**config.mk**
```make
export PLATFORM = ihp-sg13g2
export DESIGN_NAME = conv_row_packer
export DESIGN_NICKNAME = d
export VERILOG_FILES = /design/src/rtl/conv_row_packer.sv
export SDC_FILE = /design/constraint.sdc
export NUM_CORES = 1
export LEC_CHECK = 0
export ABC_CLOCK_PERIOD_IN_PS = 2400
export BUFFER_PORTS_ARGS = -buffer_cell sg13g2_buf_2
export CORE_MARGIN = 25
export CORE_UTILIZATION = 58
export CTS_CLUSTER_DIAMETER = 40
export DETAILED_ROUTE_END_ITERATION = 12
export GPL_TIMING_DRIVEN = 0
export PLACE_DENSITY_LB_ADDON = 0.08
export SETUP_SLACK_MARGIN = 0.4
export SLEW_MARGIN = 20
export SYNTH_ARGS = -nofsm -noshare
export SYNTH_HDL_FRONTEND = slang
export SYNTH_SLANG_ARGS = --single-unit
```
**constraint.sdc**
```tcl
create_clock -name clk -period 2.4 [get_ports clk]
set_clock_uncertainty 0.1 [all_clocks]
set_input_delay 0 -clock clk [delete_from_list [all_inputs] [get_ports clk]]
set_output_delay 0 -clock clk [all_outputs]
set_load 0.05 [all_outputs]
```
**src/rtl/conv_row_packer.sv**
```systemverilog
// Packs per-pixel convolution results into row words and writes them to the output SRAM via a small FIFO.
// Optional end-of-frame marker write is enabled with `define CONV_PACKER_TERMINATOR_EN.
module conv_row_packer #(
  parameter int unsigned DATA_W     = 16,
  parameter int unsigned COL_W      = 4,
  parameter int unsigned ADDR_W     = 12,
  parameter int unsigned FIFO_DEPTH = 2
) (
  input  logic              clk,
  input  logic              reset_b,
  input  logic              pix_valid,
  output logic              pix_ready,
  input  logic              pix_bit,
  input  logic [COL_W-1:0]  pix_col,
  input  logic [ADDR_W-1:0] pix_waddr,
  input  logic              pix_last,
  input  logic              frame_end,
  input  logic              wr_stall,
  output logic              dut_sram_write_enable,
  output logic [ADDR_W-1:0] dut_sram_write_address,
  output logic [DATA_W-1:0] dut_sram_write_data,
  output logic              busy,
  output logic              frame_done
);

  localparam int unsigned PTR_W = (FIFO_DEPTH > 1) ? $clog2(FIFO_DEPTH) : 1;
  localparam int unsigned CNT_W = $clog2(FIFO_DEPTH + 1);

  typedef struct packed {
    logic [ADDR_W-1:0] addr;
    logic [DATA_W-1:0] data;
  } entry_t;

`ifdef CONV_PACKER_TERMINATOR_EN
  typedef enum logic [2:0] {IDLE, PACK, DRAIN, TERM, DONE} state_t;
`else
  typedef enum logic [2:0] {IDLE, PACK, DRAIN, DONE} state_t;
`endif

  state_t            state_q, state_d;
  logic [DATA_W-1:0] pack_q, pack_c;
  logic [ADDR_W-1:0] row_addr_q, row_addr_c;
  logic              commit_pend_q;
  entry_t            mem_q [FIFO_DEPTH];
  logic [PTR_W-1:0]  wr_ptr_q, rd_ptr_q;
  logic [CNT_W-1:0]  count_q;
  logic              fifo_full, fifo_nonempty;
  logic              accept, push, pop, pend_set, pend_clr;
  entry_t            push_entry, head;

  function automatic logic [PTR_W-1:0] ptr_inc(input logic [PTR_W-1:0] p);
    return (p == PTR_W'(FIFO_DEPTH - 1)) ? '0 : p + PTR_W'(1);
  endfunction

  assign fifo_full     = (count_q == CNT_W'(FIFO_DEPTH));
  assign fifo_nonempty = (count_q != '0);
  assign pix_ready     = !fifo_full && ((state_q == IDLE) || (state_q == PACK));
  assign accept        = pix_valid && pix_ready;
  assign pop           = fifo_nonempty && !wr_stall;
  assign head          = mem_q[rd_ptr_q];
  assign busy          = (state_q != IDLE) || fifo_nonempty;
  assign frame_done    = (state_q == DONE);

  // Row word as it would look after this cycle's pixel; the address latches on the row's first pixel.
  always_comb begin
    pack_c = pack_q;
    if (accept) pack_c[pix_col] = pix_bit;
    row_addr_c = (state_q == IDLE) ? pix_waddr : row_addr_q;
    push_entry = '{addr: row_addr_c, data: pack_c};
  end

  // Next-state and FIFO push decisions.
  always_comb begin
    state_d  = state_q;
    push     = 1'b0;
    pend_set = 1'b0;
    pend_clr = 1'b0;
    case (state_q)
      IDLE: begin
        if (accept) push = pix_last;
        if (frame_end) begin
          if (accept && !pix_last) push = 1'b1;
          state_d = DRAIN;
        end else if (accept && !pix_last) begin
          state_d = PACK;
        end
      end
      PACK: begin
        if (frame_end) begin
          if (accept || !fifo_full) push = 1'b1;
          else                      pend_set = 1'b1;
          state_d = DRAIN;
        end else if (accept && pix_last) begin
          push    = 1'b1;
          state_d = IDLE;
        end
      end
      DRAIN: begin
        if (commit_pend_q) begin
          if (!fifo_full) begin
            push     = 1'b1;
            pend_clr = 1'b1;
          end
        end else if (!fifo_nonempty) begin
`ifdef CONV_PACKER_TERMINATOR_EN
          state_d = TERM;
`else
          state_d = DONE;
`endif
        end
      end
`ifdef CONV_PACKER_TERMINATOR_EN
      TERM: begin
        if (!wr_stall) state_d = DONE;
      end
`endif
      DONE:    state_d = IDLE;
      default: state_d = IDLE;
    endcase
  end

  always_ff @(posedge clk or posedge reset_b) begin
    if (reset_b) begin
      state_q       <= IDLE;
      pack_q        <= '0;
      row_addr_q    <= '0;
      commit_pend_q <= 1'b0;
    end else begin
      state_q <= state_d;
      if (push)        pack_q <= '0;
      else if (accept) pack_q <= pack_c;
      if (accept && (state_q == IDLE)) row_addr_q <= pix_waddr;
      if (pend_set)      commit_pend_q <= 1'b1;
      else if (pend_clr) commit_pend_q <= 1'b0;
    end
  end

  // Row FIFO; a same-cycle pop never makes room for the push.
  always_ff @(posedge clk or posedge reset_b) begin
    if (reset_b) begin
      for (int i = 0; i < int'(FIFO_DEPTH); i++) mem_q[i] <= '0;
      wr_ptr_q <= '0;
      rd_ptr_q <= '0;
      count_q  <= '0;
    end else begin
      if (push) begin
        mem_q[wr_ptr_q] <= push_entry;
        wr_ptr_q        <= ptr_inc(wr_ptr_q);
      end
      if (pop) rd_ptr_q <= ptr_inc(rd_ptr_q);
      count_q <= count_q + CNT_W'(push) - CNT_W'(pop);
    end
  end

`ifdef CONV_PACKER_TERMINATOR_EN
  logic [ADDR_W-1:0] last_addr_q;
  logic              wrote_any_q;
  logic [ADDR_W-1:0] marker_addr;

  // Track the last written row so the marker lands just past it.
  always_ff @(posedge clk or posedge reset_b) begin
    if (reset_b) begin
      last_addr_q <= '0;
      wrote_any_q <= 1'b0;
    end else if (pop) begin
      last_addr_q <= head.addr;
      wrote_any_q <= 1'b1;
    end else if (state_q == DONE) begin
      wrote_any_q <= 1'b0;
    end
  end

  assign marker_addr            = wrote_any_q ? last_addr_q + ADDR_W'(1) : '0;
  assign dut_sram_write_enable  = pop || ((state_q == TERM) && !wr_stall);
  assign dut_sram_write_address = (state_q == TERM) ? marker_addr : head.addr;
  assign dut_sram_write_data    = (state_q == TERM) ? DATA_W'(16'h00FF) : head.data;
`else
  assign dut_sram_write_enable  = pop;
  assign dut_sram_write_address = head.addr;
  assign dut_sram_write_data    = head.data;
`endif

endmodule

```
==> results of run 1 <==
-- worst max-delay path, cell delays in order, from the launching register on --
cell and delay, ns:
dfrbpq_1 0.19, nand2b_1 0.09, buf_2 0.09, buf_1 0.16
nor4_1 0.17, a221oi_1 0.08, buf_4 0.11, nor2_2 0.07
buf_8 0.09, buf_2 0.17, buf_8 0.12, buf_2 0.16
mux2_1 0.19
-- final cells by class --
| class | instances | area share (%) |
|---|---|---|
| Clock inverter | 5 | 0.2837 |
| Timing Repair Buffer | 107 | 11.22 |
| Buffer | 25 | 4.085 |
| Inverter | 18 | 1.021 |
| Sequential cell | 91 | 46.47 |
| Clock buffer | 17 | 4.085 |
| Multi-Input combinational cell | 210 | 32.84 |
-- per-stage QoR --
stage / power [mW] / instance area, um^2
after global routing: 5.766 / 9593
after detailed placement: 4.633 / 8823
after floorplan: 4.169 / 8098
final: 5.534 / 9593
after global placement: 4.539 / 8569
after CTS: 5.554 / 9575
-- power by group through the flow --
| stage | Clock (mW) | Combinational [mW] | Sequential (mW) |
|---|---|---|---|
| finish | 0.876 | 1.93 | 2.72 |
| global route | 0.949 | 2.07 | 2.75 |
| floorplan | 0 | 1.46 | 2.71 |
| detailed placement | 0 | 1.89 | 2.75 |
| CTS | 0.890 | 1.94 | 2.73 |
| global placement | 0 | 1.79 | 2.75 |
-- registers in the layout (all words and copies together) (netlist names) --
register       flops
state_q            2
commit_pend_q      1
mem_q             56
row_addr_q        12
count_q            2
rd_ptr_q           1
wr_ptr_q           1
pack_q            16
-- what timing repair did --
action                                  CTS  global route
hold endpoints to repair                 54             0
cloned                                    0             0
pin swaps                                 0             1
endpoints found under the setup margin   36            34
setup buffers                             0             1
gates resized for setup                   8             4
hold buffers                             19             0
-- placed cells by master, fill, tap and decap left out, drive strengths merged --
master / n
buf: 130
mux2: 126
dfrbpq: 91
inv: 23
nor4: 20
dlygate4sd3: 19
a22oi: 16
nand2b: 8
nand2: 6
nor2: 6
o21ai: 5
or2: 5
a21oi: 5
and2: 3
and3: 2
nand3: 2
xnor2: 2
nor2b: 1
nand3b: 1
a221oi: 1
xor2: 1
-- cell families (layout without fill, tap and decap cells) --
kind of cell | count (synthesis) | in the layout | synth area share, %
muxes | 126 | 126 | 28.23
DFF | 91 | 91 | 55.06
xor gates and xnor gates | 3 | 3 | 0.5378
AOI/OAI and AO/OA | 27 | 27 | 3.443
and+or+nand+nor | 54 | 54 | 6.678
buffers and inverters | 43 | 172 | 6.050
-- routing by layer --
layer | wire length (um) | part of all wire (%) | track usage [%] | up-vias
Metal1 | - | - | - | 1566
Metal2 | 7759 | 54 | 17.50 | 1404
Metal3 | 6375 | 45 | 11.28 | 31
Metal4 | 142 | 0.99 | 0.1421 | 0
Metal5 | 0 | 0 | 0 | -
-- how the worst min path moves through the flow --
stage                       start  slack (ns)  depth (start not counted)             end
floorplan           pix_waddr[10]        0.03                          1  row_addr_q[10]
global placement    pix_waddr[11]        0.10                          2  row_addr_q[11]
detailed placement  pix_waddr[10]        0.11                          2  row_addr_q[10]
CTS                       reset_b        0.02                          3      pack_q[15]
global route              reset_b        0.03                          3      pack_q[15]
finish                    reset_b        0.02                          3      pack_q[15]
==> impl_metrics.py, run 1 <==
metrics = {
    "critical_path": {
        "required_ns": 2.51,
        "r2r_cells": 12,
        "arrival_ns": 2.00,
        "crit_start": "state_q[1]",
        "worst-setup-path-type": "reg -> reg",
        "reg2reg_slack_ns": 0.51,
        "end_kind": "flop",
        "crit_fanout": 8,
        "timing.rr.end": "mem_q[29]",
        "crit_end": "mem_q[29]",
        "cp-start-kind": "flop",
        "r2r-start": "state_q[1]",
    },
    "global_routing": {
        "track_usage_pct": 7.058,
        "antenna_found_initial": 0,
        "grt_max_degree": 17,
        "overflow": 0,
        "grt_pass1_wl_um": 22730,
        "grt_pass1_vias": 3416,
    },
    "floorplan": {
        "rows": 30,
        "tapcell.inserted": 0,
        "start_util_pct": 60.72,
        "core_um2": 13340,
        "die_area_um2": 28280,
        "dieWidth_um": 168.2,
        "io_pins": 55,
        "die_h_um": 168.2,
    },
    "routing": {
        "route.vias.total": 3001,
        "avgViaCountPerCell": 6.345,
        "post_drt_wl_per_cell_um": 30.18,
        "wl_um": 14280,
        "route.detailed.drc": 0,
        "ant_nets": 0,
        "drtIter0Drc": 99,
        "drtPass1Iterations": 4,
    },
    "yosys": {
        "synth_top_area_share_pct": 55.06,
        "postSynthAreaPerCell_um2": 23.54,
        "synth_commonest_cells": "mux2_1, dfrbpq_1, nor4_1",
        "synth_cell_types": 27,
        "synth_ff_type": "dfrbpq_1",
        "synth_top_cell_by_area": "dfrbpq_1",
        "ys_seq_area_share_pct": 55.06,
        "syn_nets": 367,
        "syn_area_um2": 8098,
        "ys_warn_count": 1,
        "yosysMostFrequentCell": "mux2_1",
        "ys_seq_elements": 91,
        "postSynthCellCount": 344,
        "ys_top_cells_by_area": "dfrbpq_1, mux2_1, nor4_1",
    },
    "sta": {
        "maxSlewHeadroom_pct": 86.02,
        "setup-tns-final_ns": 0,
        "whs_ns": 0.02071,
        "fmax_mhz": 530.0,
        "grt_setup_unrepaired": "false",
        "finalMaxSlewViolations": 0,
        "drv_fanout": 1,
        "fin_ws_ns": 0.5133,
        "hold_violations": 0,
        "period_needed_ns": 1.887,
        "setup_viol": 0,
        "worst_slew_pin_slew_ns": 0.3504,
        "fin_crit_sh_pct": 78.61,
    },
    "worst_hold_path": {
        "hold_path.class": "in -> async",
    },
    "final_layout": {
        "syn_to_final_growth_pct": 18.46,
        "finalNonFillerCells": 473,
        "multi_input_area_um2": 3150,
        "fillerInstances": 582,
        "nNetsFinal": 493,
        "insertedDiodeCount": 0,
        "drive_above_1_share_pct": 20.51,
        "final_util_pct": 71.93,
        "ff_latch_area_um2": 4458,
    },
    "power": {
        "p_int_mw": 4.095,
        "pwr-share-seq_pct": 49.2,
        "p_switching_mw": 1.440,
        "switching_share_pct": 26.01,
        "p_comb_share_pct": 35.0,
        "ir_drop_uv": 9321,
        "power_density_nw_per_um2": 576.9,
        "p_clk_share_pct": 15.8,
        "p_leak_nw": 306.3,
    },
    "clocking": {
        "clock_latency_ns": 0.33,
        "clockRootBuffer": "buf_4",
        "clock_sinks": 91,
        "clkTransAtPathRegs_ns": 0.04,
        "clockBufferDepth": 2,
        "cts_max_level": 4,
        "cts_tree": "built",
        "cts_buffers": 17,
    },
    "placed_design": {
        "dp_cells": 431,
        "place_ws_ns": 0.04368,
        "numPortBuffers": 52,
        "gp_congestion": 0.4837,
        "dp_hpwl_um": 10770,
    },
    "job": {
        "maxCapViolCount": 0,
    },
    "status": {
        "violations": "fanout limit",
        "status": "finished with violations",
    },
}
Note: power is estimated with default switching activity, not from simulation.
==> run 2: changes to the inputs <==
--- a/config.mk
+++ b/config.mk
@@ -5,7 +5,8 @@
 export SDC_FILE = /design/constraint.sdc
 export NUM_CORES = 1
 export LEC_CHECK = 0
-export ABC_CLOCK_PERIOD_IN_PS = 2400
+export ABC_AREA = 1
+export ABC_CLOCK_PERIOD_IN_PS = 2000
 export BUFFER_PORTS_ARGS = -buffer_cell sg13g2_buf_2
 export CORE_MARGIN = 25
 export CORE_UTILIZATION = 58
==> constraint.sdc (replaced) <==
create_clock -name clk -period 2 [get_ports clk]
set_clock_uncertainty 0.1 [all_clocks]
set_input_delay 0 -clock clk [delete_from_list [all_inputs] [get_ports clk]]
set_output_delay 0 -clock clk [all_outputs]
set_load 0.05 [all_outputs]
==> run 2 against run 1 <==
  * The flow still finishes with violations (fanout limit)
  * Setup slack got worse by 0.037 ns
  * Register-to-register slack worse by 0.04 ns
  * Combinational power increased by 50%
  * Via count is 35% higher
  * Routed wire length grew 20%
==> impl_metrics.py, run 2 <==
metrics = {
    "status": {
        "status": "finished with violations",
        "violations": "fanout limit",
    },
    "final_layout": {
        "multi_input_area_um2": 2794,
        "nNetsFinal": 710,
        "largest-register": "mem_q",
        "syn_to_final_growth_pct": 26.26,
        "fillerInstances": 570,
        "ff_latch_area_um2": 4460,
        "final_cell_mix": "nand2_1, o21ai_1, dfrbpq_1",
        "largest_register_ffs": 56,
        "final_area_um2": 10160,
        "insertedDiodeCount": 0,
        "drive_above_1_share_pct": 18.12,
        "final_common_cell": "nand2_1",
        "reg_top3": "mem_q: 56 flops, pack_q: 16 flops, row_addr_q: 12 flops",
    },
    "sta": {
        "drv_fanout": 1,
        "fin_crit_sh_pct": 76.19,
        "period_needed_ns": 1.524,
        "grt_setup_unrepaired": "true",
        "fmax_mhz": 656.3,
        "finalMaxSlewViolations": 0,
        "setup_viol": 0,
        "maxSlewHeadroom_pct": 89.81,
        "worst_slew_pin_slew_ns": 0.2555,
        "hold_violations": 0,
    },
    "routing": {
        "wl_um": 17130,
        "drtPass1Iterations": 5,
        "avgViaCountPerCell": 5.872,
        "drtIter0Drc": 265,
        "route.detailed.drc": 0,
        "routed-wl-metal3_um": 7276,
        "wl_metal4_um": 1006,
        "wl_metal2_um": 8845,
        "route.vias.total": 4052,
        "post_drt_wl_per_cell_um": 24.83,
        "ant_nets": 0,
    },
    "critical_path": {
        "required_ns": 2.12,
        "worst-setup-path-type": "reg -> reg",
        "crit_fanout": 8,
        "end_kind": "flop",
        "cp-start-kind": "flop",
        "arrival_ns": 1.64,
    },
    "floorplan": {
        "die_area_um2": 28140,
        "io_pins": 55,
        "start_util_pct": 60.56,
        "die_h_um": 167.8,
        "tapcell.inserted": 0,
        "rows": 30,
        "dieWidth_um": 167.8,
        "core_um2": 13280,
    },
    "clocking": {
        "cts_tree": "built",
        "clockRootBuffer": "buf_4",
        "cts_buffers": 17,
        "cts_max_level": 4,
        "clock_sinks": 91,
        "clkTransAtPathRegs_ns": 0.04,
        "clockBufferDepth": 2,
        "clock_latency_ns": 0.34,
    },
    "yosys": {
        "ys_seq_area_share_pct": 55.43,
        "synth_top_area_share_pct": 55.43,
        "syn_nets": 554,
        "ys_warn_count": 1,
        "ys_top_cells_by_area": "dfrbpq_1, o21ai_1, nand2_1",
        "synth_top_cell_by_area": "dfrbpq_1",
        "synth_cell_types": 22,
        "synth_ff_type": "dfrbpq_1",
        "synth_commonest_cells": "nand2_1, o21ai_1, dfrbpq_1",
        "yosysMostFrequentCell": "nand2_1",
        "syn_area_um2": 8043,
        "postSynthCellCount": 531,
        "ys_seq_elements": 91,
        "postSynthAreaPerCell_um2": 15.15,
    },
    "global_routing": {
        "busiest_layer": "Metal2",
        "use_metal4_pct": 0,
        "grt_pass1_wl_um": 26960,
        "track_usage_pct": 8.360,
        "metal2_usage_pct": 21.89,
        "grt_max_degree": 17,
        "antenna_found_initial": 0,
        "use_metal3_pct": 12.59,
        "overflow": 0,
        "grt_pass1_vias": 4059,
    },
    "power": {
        "p_leak_nw": 275.6,
        "p_comb_share_pct": 38.7,
        "p_clk_share_pct": 14.2,
        "p_switching_mw": 2.406,
        "ir_drop_uv": 8844,
        "p_int_mw": 5.083,
        "total_power_mw": 7.489,
        "switching_share_pct": 32.13,
        "pwr-share-seq_pct": 47.1,
        "power_density_nw_per_um2": 737.4,
    },
    "placed_design": {
        "gp_congestion": 0.4810,
        "numPortBuffers": 54,
        "place_area_um2": 8825,
        "dp_hpwl_um": 12440,
    },
    "worst_hold_path": {
        "hold_path.class": "in -> async",
    },
    "job": {
        "maxCapViolCount": 0,
    },
}
## run 2: cell types whose count changed after synthesis, sizes merged, moves of 5 or more
cell	change
a21oi	+9
a22oi	-16
o21ai	+110
nor4	-20
inv	+67
or2	-5
nor3	+6
nor2	+18
nand2b	-8
and2	+12
mux2	-126
nand2	+130
## run 2: layout make-up
| cell class | count | area share (%) |
|---|---|---|
| inverter | 85 | 4.699 |
| clock buffer | 17 | 3.859 |
| multi-input combinational | 328 | 27.51 |
| timing repair buffer | 137 | 15.87 |
| clock inverter | 5 | 0.2680 |
| sequential | 91 | 43.92 |
| buffer | 27 | 3.877 |
## run 2: cells by family (layout without fill, tap and decap cells)
group,Yosys count,in the layout,synth area share (%)
and+or+nand+nor,192,192,18.32
AOI/OAI and AO/OA,132,132,15.02
buffers and inverters,112,271,10.51
DFF,91,91,55.43
xor gates and xnor gates,4,4,0.7219
## run 2: through the flow
stage	utilization [%]	instances	worst slack (ns)	hold slack, ns	setup TNS, ns
floorplan	-	531	0.6053	0.01276	0
global placement	64.26	585	0.5009	0.09198	0
detailed placement	66.45	625	-0.04339	0.09844	-0.08646
CTS	73.95	679	0.3944	0.04394	0
global route	76.46	690	0.3334	0.08533	0
finish	76.46	690	0.4762	0.06212	0
## run 2: routing by layer
layer	share of wire, %	vias to the layer above
Metal5	0.035	-
Metal4	5.9	4
Metal3	42	151
Metal2	52	1841
Metal1	-	2056
## run 2: final timing paths
| path | from | to | slack (ns) | cells past startpoint |
|---|---|---|---|---|
| min reg2reg | row_addr_q[4] | row_addr_q[4] | 0.20 | 2 |
| max reg2reg | count_q[0] | mem_q[17] | 0.48 | 15 |
| min in group clk | frame_end | count_q[1] | 0.11 | 8 |
| max | count_q[0] | mem_q[17] | 0.48 | 15 |
| min | reset_b | pack_q[6] | 0.06 | 4 |
| max in group asynchronous | reset_b | mem_q[43] | 1.27 | 5 |
## run 2: power by group through the flow
stage	Combinational [mW]	Sequential [mW]	Clock, mW
finish	2.90	3.53	1.06
global route	3.17	3.56	1.14
CTS	2.67	3.52	1.08
detailed placement	2.50	3.55	0
global placement	2.33	3.54	0
floorplan	1.73	3.50	0
## run 2: what timing repair did
| action | CTS | global route |
|---|---|---|
| setup endpoints to repair | 70 | 76 |
| setup buffers | 1 | 11 |
| hold buffers | 31 | 0 |
| cloned | 0 | 0 |
| endpoints found under the hold margin | 79 | 0 |
| resized for setup | 19 | 38 |
| pin swaps | 0 | 9 |
## run 2: worst max-delay path, stage by stage, from the launching register on
cell	delay (ns)
dfrbpq_2	0.22
inv_4	0.04
nand2_2	0.05
nand3_1	0.10
buf_4	0.10
nand2_2	0.03
nand3_1	0.12
nand2_2	0.08
inv_4	0.04
nor2_2	0.08
buf_8	0.10
buf_8	0.08
buf_8	0.08
buf_8	0.08
nand2_1	0.05
o21ai_1	0.04
==> run 3: changes to the inputs <==
--- a/config.mk
+++ b/config.mk
@@ -6,10 +6,10 @@
 export NUM_CORES = 1
 export LEC_CHECK = 0
 export ABC_AREA = 1
-export ABC_CLOCK_PERIOD_IN_PS = 2000
+export ABC_CLOCK_PERIOD_IN_PS = 1300
 export BUFFER_PORTS_ARGS = -buffer_cell sg13g2_buf_2
 export CORE_MARGIN = 25
-export CORE_UTILIZATION = 58
+export CORE_UTILIZATION = 52
 export CTS_CLUSTER_DIAMETER = 40
 export DETAILED_ROUTE_END_ITERATION = 12
 export GPL_TIMING_DRIVEN = 0
==> constraint.sdc (replaced) <==
create_clock -name clk -period 1.3 [get_ports clk]
set_clock_uncertainty 0.1 [all_clocks]
set_input_delay 0 -clock clk [delete_from_list [all_inputs] [get_ports clk]]
set_output_delay 0 -clock clk [all_outputs]
set_load 0.05 [all_outputs]
==> run 3 against run 2 <==
  * Sequential power is 56% higher
  * Cell area rose by 24%
  * Core utilization increased by 7.4 points
  * Critical path type unchanged
  * Combinational power grew to 2.6 times the previous value
  * Non-clock buffer count up 77
  * First-iteration DRC count rose by 39%
  * The flow finishes with violations (hold timing, fanout limit, setup timing)
  * Cell count up 13%
==> impl_metrics.py, run 3 (synthesis results as in run 2) <==
metrics = {
    "clocking": {
        "clock_latency_ns": 0.34,
        "cts_max_level": 4,
        "cts_buffers": 17,
        "clockBufferDepth": 2,
        "cts_tree": "built",
        "clock_sinks": 91,
        "clockRootBuffer": "buf_4",
        "clkTransAtPathRegs_ns": 0.04,
        "ctsHoldBuffers": 18,
    },
    "global_routing": {
        "antenna_found_initial": 0,
        "grt_pass1_vias": 4546,
        "overflow": 0,
        "track_usage_pct": 9.244,
        "grt_pass1_wl_um": 31980,
        "grt_max_degree": 17,
    },
    "final_layout": {
        "insertedDiodeCount": 0,
        "largest_register_ffs": 56,
        "final_common_cell": "o21ai_1",
        "nNetsFinal": 787,
        "reg_top3": "mem_q: 56 flops, pack_q: 16 flops, row_addr_q: 12 flops",
        "syn_to_final_growth_pct": 56.10,
        "final_cell_mix": "o21ai_1, inv_1, dfrbpq_1",
        "largest-register": "mem_q",
        "final_util_pct": 83.82,
        "drive_above_1_share_pct": 33.85,
    },
    "floorplan": {
        "tapcell.inserted": 0,
        "start_util_pct": 53.69,
        "die_h_um": 174.4,
        "rows": 32,
        "core_um2": 14980,
        "dieWidth_um": 174.4,
        "io_pins": 55,
        "die_area_um2": 30400,
    },
    "routing": {
        "route.vias.total": 4792,
        "avgViaCountPerCell": 6.167,
        "wl_um": 23750,
        "route.detailed.drc": 0,
        "ant_nets": 0,
        "post_drt_wl_per_cell_um": 30.56,
        "drtIter0Drc": 368,
        "drtPass1Iterations": 4,
    },
    "worst_hold_path": {
        "hold_path.class": "in -> reg",
        "hold_start": "frame_end",
    },
    "critical_path": {
        "crit_fanout": 4,
        "slowest_stage": "dfrbpq_2",
        "end_kind": "flop",
        "worst-path-buf-inv": 12,
        "worst-setup-path-type": "reg -> reg",
        "cpPeakStageDelay_ns": 0.21,
        "r2r-start": "count_q[0]",
        "crit_top_cell": "buf_1",
        "arrival_ns": 1.86,
        "crit_start": "count_q[0]",
        "path_cells": "inv_4 -> nand2_2 -> nand3_1 -> buf_4 -> nand2_2 -> nand3_1 -> buf_1 -> buf_1 -> buf_1 -> buf_1 -> buf_1 -> buf_1 -> buf_1 -> buf_1 -> buf_1 -> buf_1 -> nand4_1 -> nand3_1 -> nand2_1",
        "cp-start-kind": "flop",
        "required_ns": 1.42,
        "cp_top_family": "buffers and inverters",
        "reg2reg_slack_ns": -0.44,
    },
    "sta": {
        "hold_violations": 6,
        "setup_viol": 76,
        "fmax_mhz": 574.5,
        "finalMaxSlewViolations": 0,
        "period_needed_ns": 1.740,
        "fin_ws_ns": -0.4405,
        "maxSlewHeadroom_pct": 85.06,
        "drv_fanout": 1,
        "worst_slew_pin_slew_ns": 0.3746,
        "whs_ns": -0.2230,
        "grt_setup_unrepaired": "true",
        "fin_crit_sh_pct": 133.9,
    },
    "placed_design": {
        "dp_hpwl_um": 12830,
        "gp_congestion": 0.4877,
        "numPortBuffers": 54,
    },
    "job": {
        "maxCapViolCount": 0,
    },
    "power": {
        "p_leak_nw": 309.6,
        "power_density_nw_per_um2": 1179,
        "ir_drop_uv": 12480,
        "total_power_mw": 14.80,
    },
    "status": {
        "violations": "hold timing, fanout limit, setup timing",
        "status": "finished with violations",
    },
}
-- run 3: changes by cell type in the layout (fill, tap and decap cells not counted), moves of 6 or more --
cell / change
nand2_1: -56
nand2_2: +56
buf_4: +32
buf_1: +29
buf_16: +27
buf_8: +25
buf_2: -13
dlygate4sd3_1: -13
nor2_1: -6
nor2_2: +6
-- run 3: metrics by stage --
stage,TNS (ns),hold slack (ns),setup slack (ns),instance area [um^2],instances
6_report,-23.76,-0.2230,-0.4405,12560,777
5_1_grt,-33.00,-0.2426,-0.5957,12560,777
4_1_cts,-9.440,-0.2335,-0.2406,11650,730
3_5_place_dp,-32.56,0.1077,-0.7018,8900,624
3_3_place_gp,-6.859,0.09635,-0.1180,8617,585
2_1_floorplan,0,-0.01877,0.05185,8127,531
-- run 3: worst paths after layout --
check,to,depth (start not counted)
max in group asynchronous,mem_q[14],6
max reg2reg,count_q[1],19
max,count_q[1],19
min,state_q[1],2
min reg2reg,mem_q[5],2
min in group asynchronous,row_addr_q[2],4
-- run 3: metal layers --
layer	track usage (%)	part of all wire, %	routed length (um)
Metal2	23.91	52	12300
Metal3	13.73	39	9240
Metal4	0.5227	9.3	2201
Metal5	0	0.051	12
-- run 3: worst register-to-register path, stage by stage, from the launching register on --
cell and delay [ns]:
dfrbpq_2 0.21, inv_4 0.03, nand2_2 0.05, nand3_1 0.10
buf_4 0.11, nand2_2 0.04, nand3_1 0.14, buf_1 0.11
buf_1 0.06, buf_1 0.06, buf_1 0.07, buf_1 0.06
buf_1 0.06, buf_1 0.07, buf_1 0.07, buf_1 0.07
buf_1 0.07, nand4_1 0.04, nand3_1 0.07, nand2_1 0.04
-- run 3: area by class of cell --
cell class | count | area [um^2]
flip-flops and latches | 91 | 4467
fillers | 455 | 2424
multi-input cells | 328 | 3025
inverters | 85 | 480.8
repair buffers | 214 | 3308
clock buffers | 27 | 464.5
plain buffers | 27 | 783.8
clock inverters | 5 | 27.22
-- run 3: what timing repair did --
action	4_1_cts	5_1_grt
resized for setup	212	85
setup endpoints to repair	121	192
pin swaps	41	44
hold endpoints to repair	88	16
setup buffers	56	47
-- run 3: report_power, final --
| group | total (mW) | switching (mW) | internal, mW |
|---|---|---|---|
| Combinational | 7.51 | 3.57 | 3.93 |
| Clock | 1.80 | 0.774 | 1.03 |
| Sequential | 5.49 | 0.327 | 5.16 |
